$ cat src/rtl/keypad_scan_drv_pkg.sv
// Shared types and helpers for the 4x4 keypad scanner.
// The helpers count and locate asserted bits in the scan samples.
package keypad_scan_drv_pkg;

    localparam int KEY_W = 4;
    localparam int NCOL  = 4;
    localparam int NROW  = 4;

    typedef enum logic [1:0] {
        IDLE      = 2'd0,
        DEB_PRESS = 2'd1,
        HELD      = 2'd2,
        DEB_REL   = 2'd3
    } state_t;

    // Number of set bits, saturated at 2; above one only "many" matters.
    function automatic logic [1:0] count_sat(input logic [3:0] v);
        logic [2:0] n;
        n = '0;
        for (int i = 0; i < 4; i++) n = n + {2'b00, v[i]};
        return (n > 3'd2) ? 2'd2 : n[1:0];
    endfunction

    // Index of the lowest set bit.
    function automatic logic [1:0] low_index(input logic [3:0] v);
        logic [1:0] idx;
        idx = '0;
        for (int i = 3; i >= 0; i--) if (v[i]) idx = 2'(i);
        return idx;
    endfunction

endpackage

$ cat src/rtl/keypad_scan_drv_ring_cnt.sv
// Rotating one-active ring counter; the active bit starts at bit 0 and
// moves one position up on every enabled clock.
module keypad_scan_drv_ring_cnt #(
    parameter int   BITS_NUM  = 4,
    parameter logic ACT_STATE = 1'b0
) (
    input  logic                clk,
    input  logic                rst,
    input  logic                ce,
    output logic [BITS_NUM-1:0] q
);

    localparam logic [BITS_NUM-1:0] CLEARED = {{(BITS_NUM-1){~ACT_STATE}}, ACT_STATE};

    always_ff @(posedge clk or posedge rst) begin
        if (rst)
            q <= CLEARED;
        else if (ce)
            q <= {q[BITS_NUM-2:0], q[BITS_NUM-1]};
    end

endmodule

$ cat src/rtl/keypad_scan_drv.sv
// 4x4 keypad scanner: strobes columns, classifies whole frames and debounces
// them into a one-shot key-valid strobe plus a held-key level.
//
//   state     | meaning
//   IDLE      | no key accepted, waiting for a single-key frame
//   DEB_PRESS | counting identical single-key frames for cand
//   HELD      | key accepted and still down
//   DEB_REL   | counting empty frames before declaring release
module keypad_scan_drv
    import keypad_scan_drv_pkg::*;
#(
    parameter int DEBOUNCE_FRAMES = 3
) (
    input  logic             CLK,
    input  logic             CLR,
    input  logic             CE,
    input  logic [NROW-1:0]  ROW,
    output logic [NCOL-1:0]  COL,
    output logic [KEY_W-1:0] KEY,
    output logic             KV,
    output logic             PRESSED
);

    logic [NROW-1:0]  row_meta, row_sync;
    logic [1:0]       col_idx;
    logic [NROW-1:0]  row_low;
    logic [1:0]       cur_cnt, acc_cnt, frame_cnt;
    logic [2:0]       cnt_sum;
    logic [KEY_W-1:0] cur_key, acc_key, frame_key;
    logic             frame_end, frame_none, frame_single;

    state_t           state_q, state_d;
    logic [3:0]       cnt_q, cnt_d, cnt_inc;
    logic [KEY_W-1:0] cand_q, cand_d, key_d;
    logic             kv_d, pressed_d;

    keypad_scan_drv_ring_cnt #(
        .BITS_NUM (NCOL),
        .ACT_STATE(1'b0)
    ) u_col_ring (
        .clk(CLK),
        .rst(CLR),
        .ce (CE),
        .q  (COL)
    );

    // Synchronizer clears to all-high so reset never looks like a press.
    always_ff @(posedge CLK or posedge CLR) begin
        if (CLR) begin
            row_meta <= '1;
            row_sync <= '1;
        end else begin
            row_meta <= ROW;
            row_sync <= row_meta;
        end
    end

    assign col_idx   = low_index(~COL);
    assign row_low   = ~row_sync;
    assign cur_cnt   = count_sat(row_low);
    assign cur_key   = {low_index(row_low), col_idx};
    assign cnt_sum   = {1'b0, acc_cnt} + {1'b0, cur_cnt};
    assign frame_cnt = (cnt_sum > 3'd2) ? 2'd2 : cnt_sum[1:0];
    assign frame_key = (acc_cnt != 2'd0) ? acc_key : cur_key;
    assign frame_end = CE && (col_idx == 2'd3);
    assign frame_none   = (frame_cnt == 2'd0);
    assign frame_single = (frame_cnt == 2'd1);

    always_ff @(posedge CLK or posedge CLR) begin
        if (CLR) begin
            acc_cnt <= '0;
            acc_key <= '0;
        end else if (CE) begin
            if (frame_end) begin
                acc_cnt <= '0;
                acc_key <= '0;
            end else begin
                acc_cnt <= frame_cnt;
                if (acc_cnt == 2'd0)
                    acc_key <= cur_key;
            end
        end
    end

    assign cnt_inc = cnt_q + 4'd1;

    always_comb begin
        state_d   = state_q;
        cnt_d     = cnt_q;
        cand_d    = cand_q;
        key_d     = KEY;
        kv_d      = 1'b0;
        pressed_d = PRESSED;
        if (frame_end) begin
            case (state_q)
                IDLE: begin
                    if (frame_single) begin
                        state_d = DEB_PRESS;
                        cand_d  = frame_key;
                        cnt_d   = 4'd1;
                    end
                end
                DEB_PRESS: begin
                    if (frame_single && frame_key == cand_q) begin
                        cnt_d = cnt_inc;
                        if (cnt_inc == 4'(DEBOUNCE_FRAMES)) begin
                            state_d   = HELD;
                            key_d     = cand_q;
                            kv_d      = 1'b1;
                            pressed_d = 1'b1;
                        end
                    end else if (frame_single) begin
                        cand_d = frame_key;
                        cnt_d  = 4'd1;
                    end else begin
                        state_d = IDLE;
                    end
                end
                HELD: begin
                    if (frame_none) begin
                        state_d = DEB_REL;
                        cnt_d   = 4'd1;
                    end
                end
                DEB_REL: begin
                    if (frame_none) begin
                        cnt_d = cnt_inc;
                        if (cnt_inc == 4'(DEBOUNCE_FRAMES)) begin
                            state_d   = IDLE;
                            pressed_d = 1'b0;
                        end
                    end else begin
                        state_d = HELD;
                    end
                end
                default: state_d = IDLE;
            endcase
        end
    end

    always_ff @(posedge CLK or posedge CLR) begin
        if (CLR) begin
            state_q <= IDLE;
            cnt_q   <= '0;
            cand_q  <= '0;
            KEY     <= '0;
            KV      <= 1'b0;
            PRESSED <= 1'b0;
        end else begin
            state_q <= state_d;
            cnt_q   <= cnt_d;
            cand_q  <= cand_d;
            KEY     <= key_d;
            KV      <= kv_d;
            PRESSED <= pressed_d;
        end
    end

endmodule

$ cat config.mk
export PLATFORM = ihp-sg13g2
export DESIGN_NAME = keypad_scan_drv
export DESIGN_NICKNAME = d
export VERILOG_FILES = /design/src/rtl/keypad_scan_drv_pkg.sv /design/src/rtl/keypad_scan_drv_ring_cnt.sv /design/src/rtl/keypad_scan_drv.sv
export SDC_FILE = /design/constraint.sdc
export NUM_CORES = 1
export LEC_CHECK = 0
export BUFFER_PORTS_ARGS = -buffer_cell sg13g2_buf_2
export CAP_MARGIN = 20
export CORE_UTILIZATION = 50
export DETAILED_ROUTE_END_ITERATION = 7
export GPL_TIMING_DRIVEN = 0
export PLACE_DENSITY = 0.84
export SLEW_MARGIN = 25
export SYNTH_ARGS = -nofsm -noshare
export SYNTH_HDL_FRONTEND = slang
export SYNTH_HIERARCHICAL = 1
export SYNTH_SLANG_ARGS = --single-unit
$ cat constraint.sdc
create_clock -name CLK -period 1.36 [get_ports CLK]
set_clock_uncertainty 0.05 [all_clocks]
set_input_delay 0.272 -clock CLK [delete_from_list [all_inputs] [get_ports CLK]]
set_output_delay 0.272 -clock CLK [all_outputs]
set_load 0.05 [all_outputs]
Word level (Yosys, flattened, before mapping)

Index checks and enable logic that the tools add are counted.

Equality and inequality tests: 17
$lt $le $gt $ge: 2
Reductions and logical operators: 15
Add/subtract/negate cells: 5
Bitwise gates (word level): 2
Mux-type cells: 39

Operators with widths:

| operator            | number |
|---|---|
| $mux 2              | 18 |
| $mux 4              | 9 |
| $pmux 4 s4          | 1 |
| $ne 2x2->1 const B  | 7 |
| $reduce_and 6->1    | 2 |
| $ne 3x3->1 const B  | 3 |
| $mux 1              | 8 |
| $not 4->4           | 2 |
| $pmux 2 s4          | 1 |
| $pmux 4 s2          | 1 |
| $reduce_bool 2->1   | 4 |
| $eq 2x2->1 const B  | 3 |
| $gt 3x2->1 const B  | 2 |
| $logic_not 2->1     | 3 |
| $reduce_and 3->1    | 2 |
| $add 4x1->4 const B | 1 |
| $eq 2x1->1 const B  | 2 |
| $eq 4x2->1 const B  | 1 |
| $eq 4x4->1          | 1 |
| $reduce_and 4->1    | 1 |
| $add 2x1->3         | 1 |
| $add 2x2->3         | 1 |
| $add 3x1->3         | 1 |
| $add 1x1->2         | 1 |
| 3 further kinds     | 4 |

Bits in registers: 34
Output and inout port bits: 10
Bits of input ports: 7
Logic and storage cells: 91

Longest topological paths before layout

Gate-level depths: netlist (run 1).

Depth after elaboration: 14
Mapped depth: 9
Mapped depth without buffers: 8

Modules after synthesis

The synthesis (run 1) kept the hierarchy.

Modules (own cells, without submodules):

| module                   | times used | area each (µm²) | cells an instance | seq. area each (µm²) |
|---|---|---|---|---|
| keypad_scan_drv          | 1          | 2870.2          | 177               | 1469.7 |
| keypad_scan_drv_ring_cnt | 1          | 288.5           | 15                | 196.0 |

Worst setup path before layout (run 1)

OpenSTA, ideal clock, no wires.

Path kind: flip-flop to flip-flop
Start point: register u_col_ring.q[1]
End point: register KEY[0]
Data required time: 1.189 ns
Setup slack: -0.192 ns
Period minus slack after synthesis: 1.552 ns
Setup time: 0.121 ns
Path buffers: 1
Cell stages (with the launch flop): 10
Arrival: 1.381 ns
Path through: dfrbpq_1 > inv_1 > and2_1 > and4_1 > o21ai_1 > a22oi_1 > and4_1 > nand3_1 > buf_4 > mux2_1

Cells in the longest elaborated chain, start to end: 7
Elaborated cells between the ends (all ways): 9
Classes of those cells: eq/ne: 2; mux: 3; bitwise: 1; reduce/logical: 3

RTL lines:

| element                             | RTL line                       | text |
|---|---|---|
| start: declaration                  | keypad_scan_drv_ring_cnt.sv:10 | `output logic [BITS_NUM-1:0] q` |
| start signal: assignment            | keypad_scan_drv_ring_cnt.sv:19 | `q <= {q[BITS_NUM-2:0], q[BITS_NUM-1]};` |
| $not 4->4 *                         | keypad_scan_drv.sv:58          | `assign col_idx = low_index(~COL);` |
| $mux 2 * (2 in series)              | keypad_scan_drv_pkg.sv:28      | `for (int i = 3; i >= 0; i--) if (v[i]) idx = 2'(i);` |
| $mux 4                              | keypad_scan_drv.sv:64          | `assign frame_key = (acc_cnt != 2'd0) ? acc_key : cur_key;` |
| $eq 4x4->1                          | keypad_scan_drv.sv:104         | `if (frame_single && frame_key == cand_q) begin` |
| $logic_and 1x1->1                   | keypad_scan_drv.sv:104         |  |
| $reduce_and 4->1 (no source line) * | --                             |  |
| end signal: assignment              | keypad_scan_drv.sv:153         | `KEY <= key_d;` |
| end: declaration                    | keypad_scan_drv.sv:19          | `output logic [KEY_W-1:0] KEY,` |

Mark *: on every way between the ends. The rest lies on a longest branch, timed or not.
A chain may end at the register's enable or synchronous reset.

Worst setup path after layout (run 1)

Start point: register acc_cnt[0]
End point: register PRESSED

Cells in the longest elaborated chain, start to end: 7
Elaborated cells between the ends (all ways): 12
Classes of those cells: add/sub: 1; order compare: 1; eq/ne: 4; mux: 2; reduce/logical: 4

RTL lines:

| element                             | RTL line               | text |
|---|---|---|
| start: declaration                  | keypad_scan_drv.sv:27  | `logic [1:0] cur_cnt, acc_cnt, frame_cnt;` |
| start signal: assignment            | keypad_scan_drv.sv:78  | `acc_cnt <= frame_cnt;` |
| $add 2x2->3                         | keypad_scan_drv.sv:62  | `assign cnt_sum = {1'b0, acc_cnt} + {1'b0, cur_cnt};` |
| $gt 3x2->1                          | keypad_scan_drv.sv:63  | `assign frame_cnt = (cnt_sum > 3'd2) ? 2'd2 : cnt_sum[1:0];` |
| $mux 2                              | keypad_scan_drv.sv:63  |  |
| $eq 2x1->1                          | keypad_scan_drv.sv:67  | `assign frame_single = (frame_cnt == 2'd1);` |
| $logic_and 1x1->1                   | keypad_scan_drv.sv:104 |  |
| $ne 2x2->1 (no source line)         | --                     |  |
| $reduce_and 6->1 (no source line) * | --                     |  |
| end signal: assignment              | keypad_scan_drv.sv:155 | `PRESSED <= pressed_d;` |
| end: declaration                    | keypad_scan_drv.sv:21  | `output logic PRESSED` |

Marks and branches as above.

==> flow_summary.json, run 1 <==
{
  "status": "finished with violations",
  "violations": "setup timing",
  "die_y_um": 114.5,
  "cts-buffers-inserted": 9,
  "syn-num-nets": 199,
  "drc": 0,
  "maxSlewHeadroom_pct": 86.93,
  "root_buffer": "buf_4",
  "synth-seq-area-share_pct": 52.73,
  "slew_violations": 0,
  "drv_fanout": 0,
  "worst_pin_slew_ns": 0.3278,
  "route.metal4.wl_um": 118,
  "clk_latency_ns": 0.22,
  "clock_sinks": 34,
  "grt_pass1_vias": 1605,
  "overflow": 0,
  "ant_nets": 0,
  "cts_hold_buffers": 0,
  "clkSlewWorstSetupHoldPaths_ns": 0.04,
  "ys.warnings.count": 4,
  "post-route-min-period_ns": 1.466,
  "use_metal3_pct": 9.147,
  "stdcell_count": 270,
  "hold_class": "in -> reg",
  "final_area_mm2": 0.003874,
  "fmax_mhz": 682.2,
  "finalPower_mw": 2.617,
  "wl_metal3_mm": 2.296,
  "powerDensity_mw_per_mm2": 675.5,
  "rows": 20,
  "grt.total_usage_pct": 6.343,
  "synth-seq-cells": 34,
  "worst_slack_ns": -0.1059,
  "core_mm2": 0.005988,
  "num_antenna_cells": 0,
  "avgSynthCellArea_um2": 16.45,
  "crit_fanout": 6,
  "wirelength_mm": 5.410,
  "drt-pass1-iter-count": 4,
  "start_kind": "flop",
  "postSynthCellCount": 192,
  "setup.worst_path.class": "reg -> reg",
  "place.gp.congestion": 0.4552,
  "vias": 1597,
  "setup_viol": 15,
  "grt_start_max_net_pins": 9,
  "drt-wirelength-per-cell_um": 20.04,
  "placed_cells": 217,
  "dieArea_mm2": 0.01311,
  "cts_tree": "done",
  "taps": 0,
  "antenna_found_initial": 0,
  "area_growth_pct": 22.63,
  "worstPathRequired_ns": 1.41,
  "synth_cell_types": 28,
  "fin_crit_sh_pct": 107.8,
  "use_metal2_pct": 17.20,
  "rsz0062_at_grt": "true",
  "clock_path_buffers": 2,
  "h-tree-depth": 3,
  "die_x_um": 114.5,
  "io-pin-count": 17,
  "first_iter_violations": 146,
  "maxCapViolations": 0,
  "dp.final_hpwl_mm": 3.627,
  "ir_worst_vdd_v": 0.004709,
  "dpl_cell_area_mm2": 0.003378,
  "worstSetupEndpointType": "flop",
  "tns_ns": -1.120,
  "top_usage_layer": "Metal2",
  "nets": 273,
  "synth_area_mm2": 0.003159,
  "p_leak_nw": 152.5,
  "drive_gt1_share_pct": 17.04,
  "initial_core_util_pct": 52.76,
  "finalHoldViolCount": 0,
  "arrival_ns": 1.51,
  "use_metal4_pct": 0,
  "wl_metal2_mm": 2.995,
  "via_per_inst": 5.915,
  "grt_pass1_wl_mm": 9.057,
  "port_buffers": 16
}
logic make-up after synthesis:
group | after synthesis | share of synthesized area, %
simple gates | 78 | 21.94
compound gates | 42 | 12.86
flops | 34 | 52.73
buf+inv | 23 | 4.423
mux | 10 | 5.744
xor+xnor | 5 | 2.298
timing repair:
action,CTS,global route
gates resized for setup,9,9
endpoints found under the setup margin,13,16
pin swaps,15,17
setup buffers,35,10
cells in the final DEF (no fill, tap or decap), types with 5 or more instances in the layout:
master and count:
mux2_1 10, nand3_1 8, nand2_1 18, dfrbpq_1 28, nand2b_1 6, a22oi_1 5, and2_1 5, buf_4 10
buf_1 47, nor2_1 15, a21oi_1 8, o21ai_1 21, dfrbpq_2 6, nand4_1 5, buf_2 18, inv_1 23
registers in the layout, summed over array words and instances (netlist names):
register / cells
row_meta: 4
state_q: 2
cand_q: 4
row_sync: 4
PRESSED: 1
KEY: 4
cnt_q: 4
KV: 1
acc_key: 4
u_col_ring/q: 4
acc_cnt: 2
report_power, final:
group	total, mW	switching (mW)	internal [mW]
clock network	0.489	0.234	0.255
logic	0.583	0.323	0.260
registers	1.54	0.0603	1.48
total	2.62	0.617	2.00
per-layer routing:
metal / share of wire, % / vias up
Metal1: - / 846
Metal2: 55 / 712
Metal3: 42 / 39
Metal4: 2.2 / 0
Metal5: 0 / -
worst paths after layout:
kind	end	startpoint	slack (ns)	depth (start not counted)
min	row_meta[2]	ROW[2]	0.1	2
min reg2reg	row_sync[1]	row_meta[1]	0.15	0
max in group asynchronous	cand_q[1]	CLR	0.65	4
max	PRESSED	acc_cnt[0]	-0.11	9
max reg2reg	PRESSED	acc_cnt[0]	-0.11	9
min in group asynchronous	u_col_ring/q[1]	CLR	0.28	2
cells in the mapped netlist:
cell,n,area share [%]
a21o_1,3,1.2
a21oi_1,12,3.4
a221oi_1,1,0.46
a22oi_1,5,1.7
and2_1,5,1.4
and3_1,2,0.80
and4_1,3,1.4
buf_1,2,0.46
buf_4,1,0.46
dfrbpq_1,34,53
inv_1,19,3.3
inv_2,1,0.23
mux2_1,10,5.7
nand2_1,19,4.4
nand2b_1,6,1.7
nand3_1,8,2.3
nand3b_1,2,0.80
nand4_1,5,1.7
nor2_1,18,4.1
nor2_2,1,0.34
nor2b_1,1,0.29
nor3_1,1,0.29
nor4_1,2,0.69
o21ai_1,21,6.0
or2_1,3,0.86
or3_1,2,0.80
xnor2_1,3,1.4
xor2_1,2,0.92
critical path, cell delays in order (launching register included):
cell      delay [ns]
dfrbpq_2        0.21
nor2_2          0.13
nand2_2         0.08
o21ai_1         0.18
xnor2_1         0.15
and4_1          0.22
nand3_1         0.09
buf_4           0.11
buf_1           0.08
a21oi_2         0.06
area by class of cell:
type / instances / area, µm²
buffer: 3 / 29.03
sequential: 34 / 1677
fill: 299 / 2114
timing repair buffer: 63 / 489.9
inverter: 20 / 125.2
multi-input combinational: 135 / 1390
clock buffer: 9 / 130.6
clock inverter: 6 / 32.66
through the flow:
stage / worst slack, ns / util [%] / hold slack (ns)
2_1_floorplan: -0.009640 / - / 0.1336
3_3_place_gp: -0.1521 / 55.33 / 0.1351
3_5_place_dp: -0.1940 / 56.42 / 0.1387
4_1_cts: -0.07169 / 63.85 / 0.09351
5_1_grt: -0.2208 / 64.70 / 0.07757
6_report: -0.1059 / 64.70 / 0.09892
Power figures use the tool's default switching activity.
==> run 2, diff against run 1 <==
--- a/config.mk
+++ b/config.mk
@@ -10,7 +10,8 @@
 export CORE_UTILIZATION = 50
 export DETAILED_ROUTE_END_ITERATION = 7
 export GPL_TIMING_DRIVEN = 0
-export PLACE_DENSITY = 0.84
+export PLACE_DENSITY = 0.74
+export SKIP_CTS_REPAIR_TIMING = 1
 export SLEW_MARGIN = 25
 export SYNTH_ARGS = -nofsm -noshare
 export SYNTH_HDL_FRONTEND = slang
==> flow_summary.json, run 2 (synthesized netlist as in run 1, its figures left out) <==
{
  "status": "finished with violations",
  "violations": "setup timing",
  "arrival_ns": 1.53,
  "drc": 0,
  "drt-pass1-iter-count": 4,
  "via_per_inst": 6.296,
  "io-pin-count": 17,
  "h-tree-depth": 3,
  "drv_fanout": 0,
  "taps": 0,
  "post-route-min-period_ns": 1.469,
  "dpl_worst_slack_ns": -0.1593,
  "clock_sinks": 34,
  "dp.final_hpwl_mm": 3.780,
  "dieArea_mm2": 0.01311,
  "area_growth_pct": 17.69,
  "nets": 249,
  "worstPathRequired_ns": 1.42,
  "rows": 20,
  "grt_pass1_vias": 1401,
  "path_cells": "nor2_2, buf_8, and4_1, o21ai_1, a22oi_1, and4_1, nand3_1, buf_4, mux2_1",
  "ir_worst_vdd_v": 0.01086,
  "cp_slowest_stage_delay_ns": 0.21,
  "path_buf_inv": 2,
  "final_common_cell": "dfrbpq_1",
  "grt.total_usage_pct": 5.782,
  "slew_violations": 0,
  "die_y_um": 114.5,
  "cts_tree": "done",
  "setup_viol": 13,
  "mostFrequentLayoutCells": "dfrbpq_1, buf_1, inv_1, o21ai_1",
  "wirelength_mm": 5.302,
  "cp_slowest_cell": "and4_1",
  "drt-wirelength-per-cell_um": 21.47,
  "core_mm2": 0.005988,
  "maxSlewHeadroom_pct": 86.84,
  "first_iter_violations": 163,
  "cp_common_cell": "and4_1",
  "initial_core_util_pct": 52.76,
  "antenna_found_initial": 0,
  "critical-path-top-delay-family": "simple AND/OR/NAND/NOR gates",
  "finalHoldViolCount": 0,
  "powerDensity_mw_per_mm2": 678.9,
  "die_x_um": 114.5,
  "num_antenna_cells": 0,
  "grt_pass1_wl_mm": 8.215,
  "port_buffers": 16,
  "worst_pin_slew_ns": 0.3301,
  "root_buffer": "buf_4",
  "start_kind": "flop",
  "clkSlewWorstSetupHoldPaths_ns": 0.04,
  "crit_fanout": 6,
  "clk_latency_ns": 0.23,
  "clock_path_buffers": 2,
  "overflow": 0,
  "drive_gt1_share_pct": 19.03,
  "worstSetupEndpointType": "flop",
  "cts-buffers-inserted": 9,
  "maxCapViolations": 0,
  "place.gp.congestion": 0.4675,
  "hold_class": "in -> reg",
  "grt_start_max_net_pins": 9,
  "final_area_mm2": 0.003718,
  "p_leak_nw": 159.9,
  "fin_crit_sh_pct": 108.0,
  "fmax_mhz": 680.6,
  "dpl_cell_area_mm2": 0.003371,
  "rsz0062_at_grt": "true",
  "setup.worst_path.class": "reg -> reg",
  "ant_nets": 0,
  "worst_slack_ns": -0.1093,
  "vias": 1555
}
[run 2: cell types whose count changed in the layout (fill, tap and decap cells not counted), sizes merged]
cell,delta
buf,-23
[run 2: final timing paths]
path / from / to / slack, ns / cells past startpoint
max: acc_cnt[0] / KEY[2] / -0.11 / 9
min: ROW[0] / row_meta[0] / 0.1 / 2
max reg2reg: acc_cnt[0] / KEY[2] / -0.11 / 9
min reg2reg: row_meta[3] / row_sync[3] / 0.15 / 0
max in group asynchronous: CLR / state_q[0] / 0.37 / 5
min in group asynchronous: CLR / u_col_ring/q[1] / 0.28 / 2
[run 2: power by group]
| group | switching (mW) | internal (mW) |
|---|---|---|
| Sequential | 0.0576 | 1.48 |
| Combinational | 0.285 | 0.194 |
| Clock | 0.242 | 0.263 |
| Total | 0.585 | 1.94 |
[run 2: layout make-up]
type	instances	area, µm²
buffer	3	29.03
clock buffer	10	137.9
fill	318	2270
sequential	34	1673
clock inverter	6	32.66
inverter	20	117.9
timing repair buffer	39	328.4
multi-input combinational	135	1399
[run 2: per-stage QoR]
stage	hold WS [ns]	std cells	setup TNS, ns	util [%]	power (mW)
2_1_floorplan	0.1336	192	-0.03856	-	1.831
3_3_place_gp	0.1354	208	-1.198	55.33	1.912
3_5_place_dp	0.1372	216	-1.537	56.30	1.935
4_1_cts	0.09297	232	-1.783	59.15	2.439
5_1_grt	0.07707	247	-2.249	62.09	2.631
6_report	0.09728	247	-0.9870	62.09	2.524
[run 2: routing by layer]
metal | routed length, µm | share of wire [%] | track usage, %
Metal4 | 330 | 6.2 | 0
Metal3 | 2094 | 39 | 8.329
Metal2 | 2874 | 54 | 15.69
Metal5 | 4 | 0.075 | 0
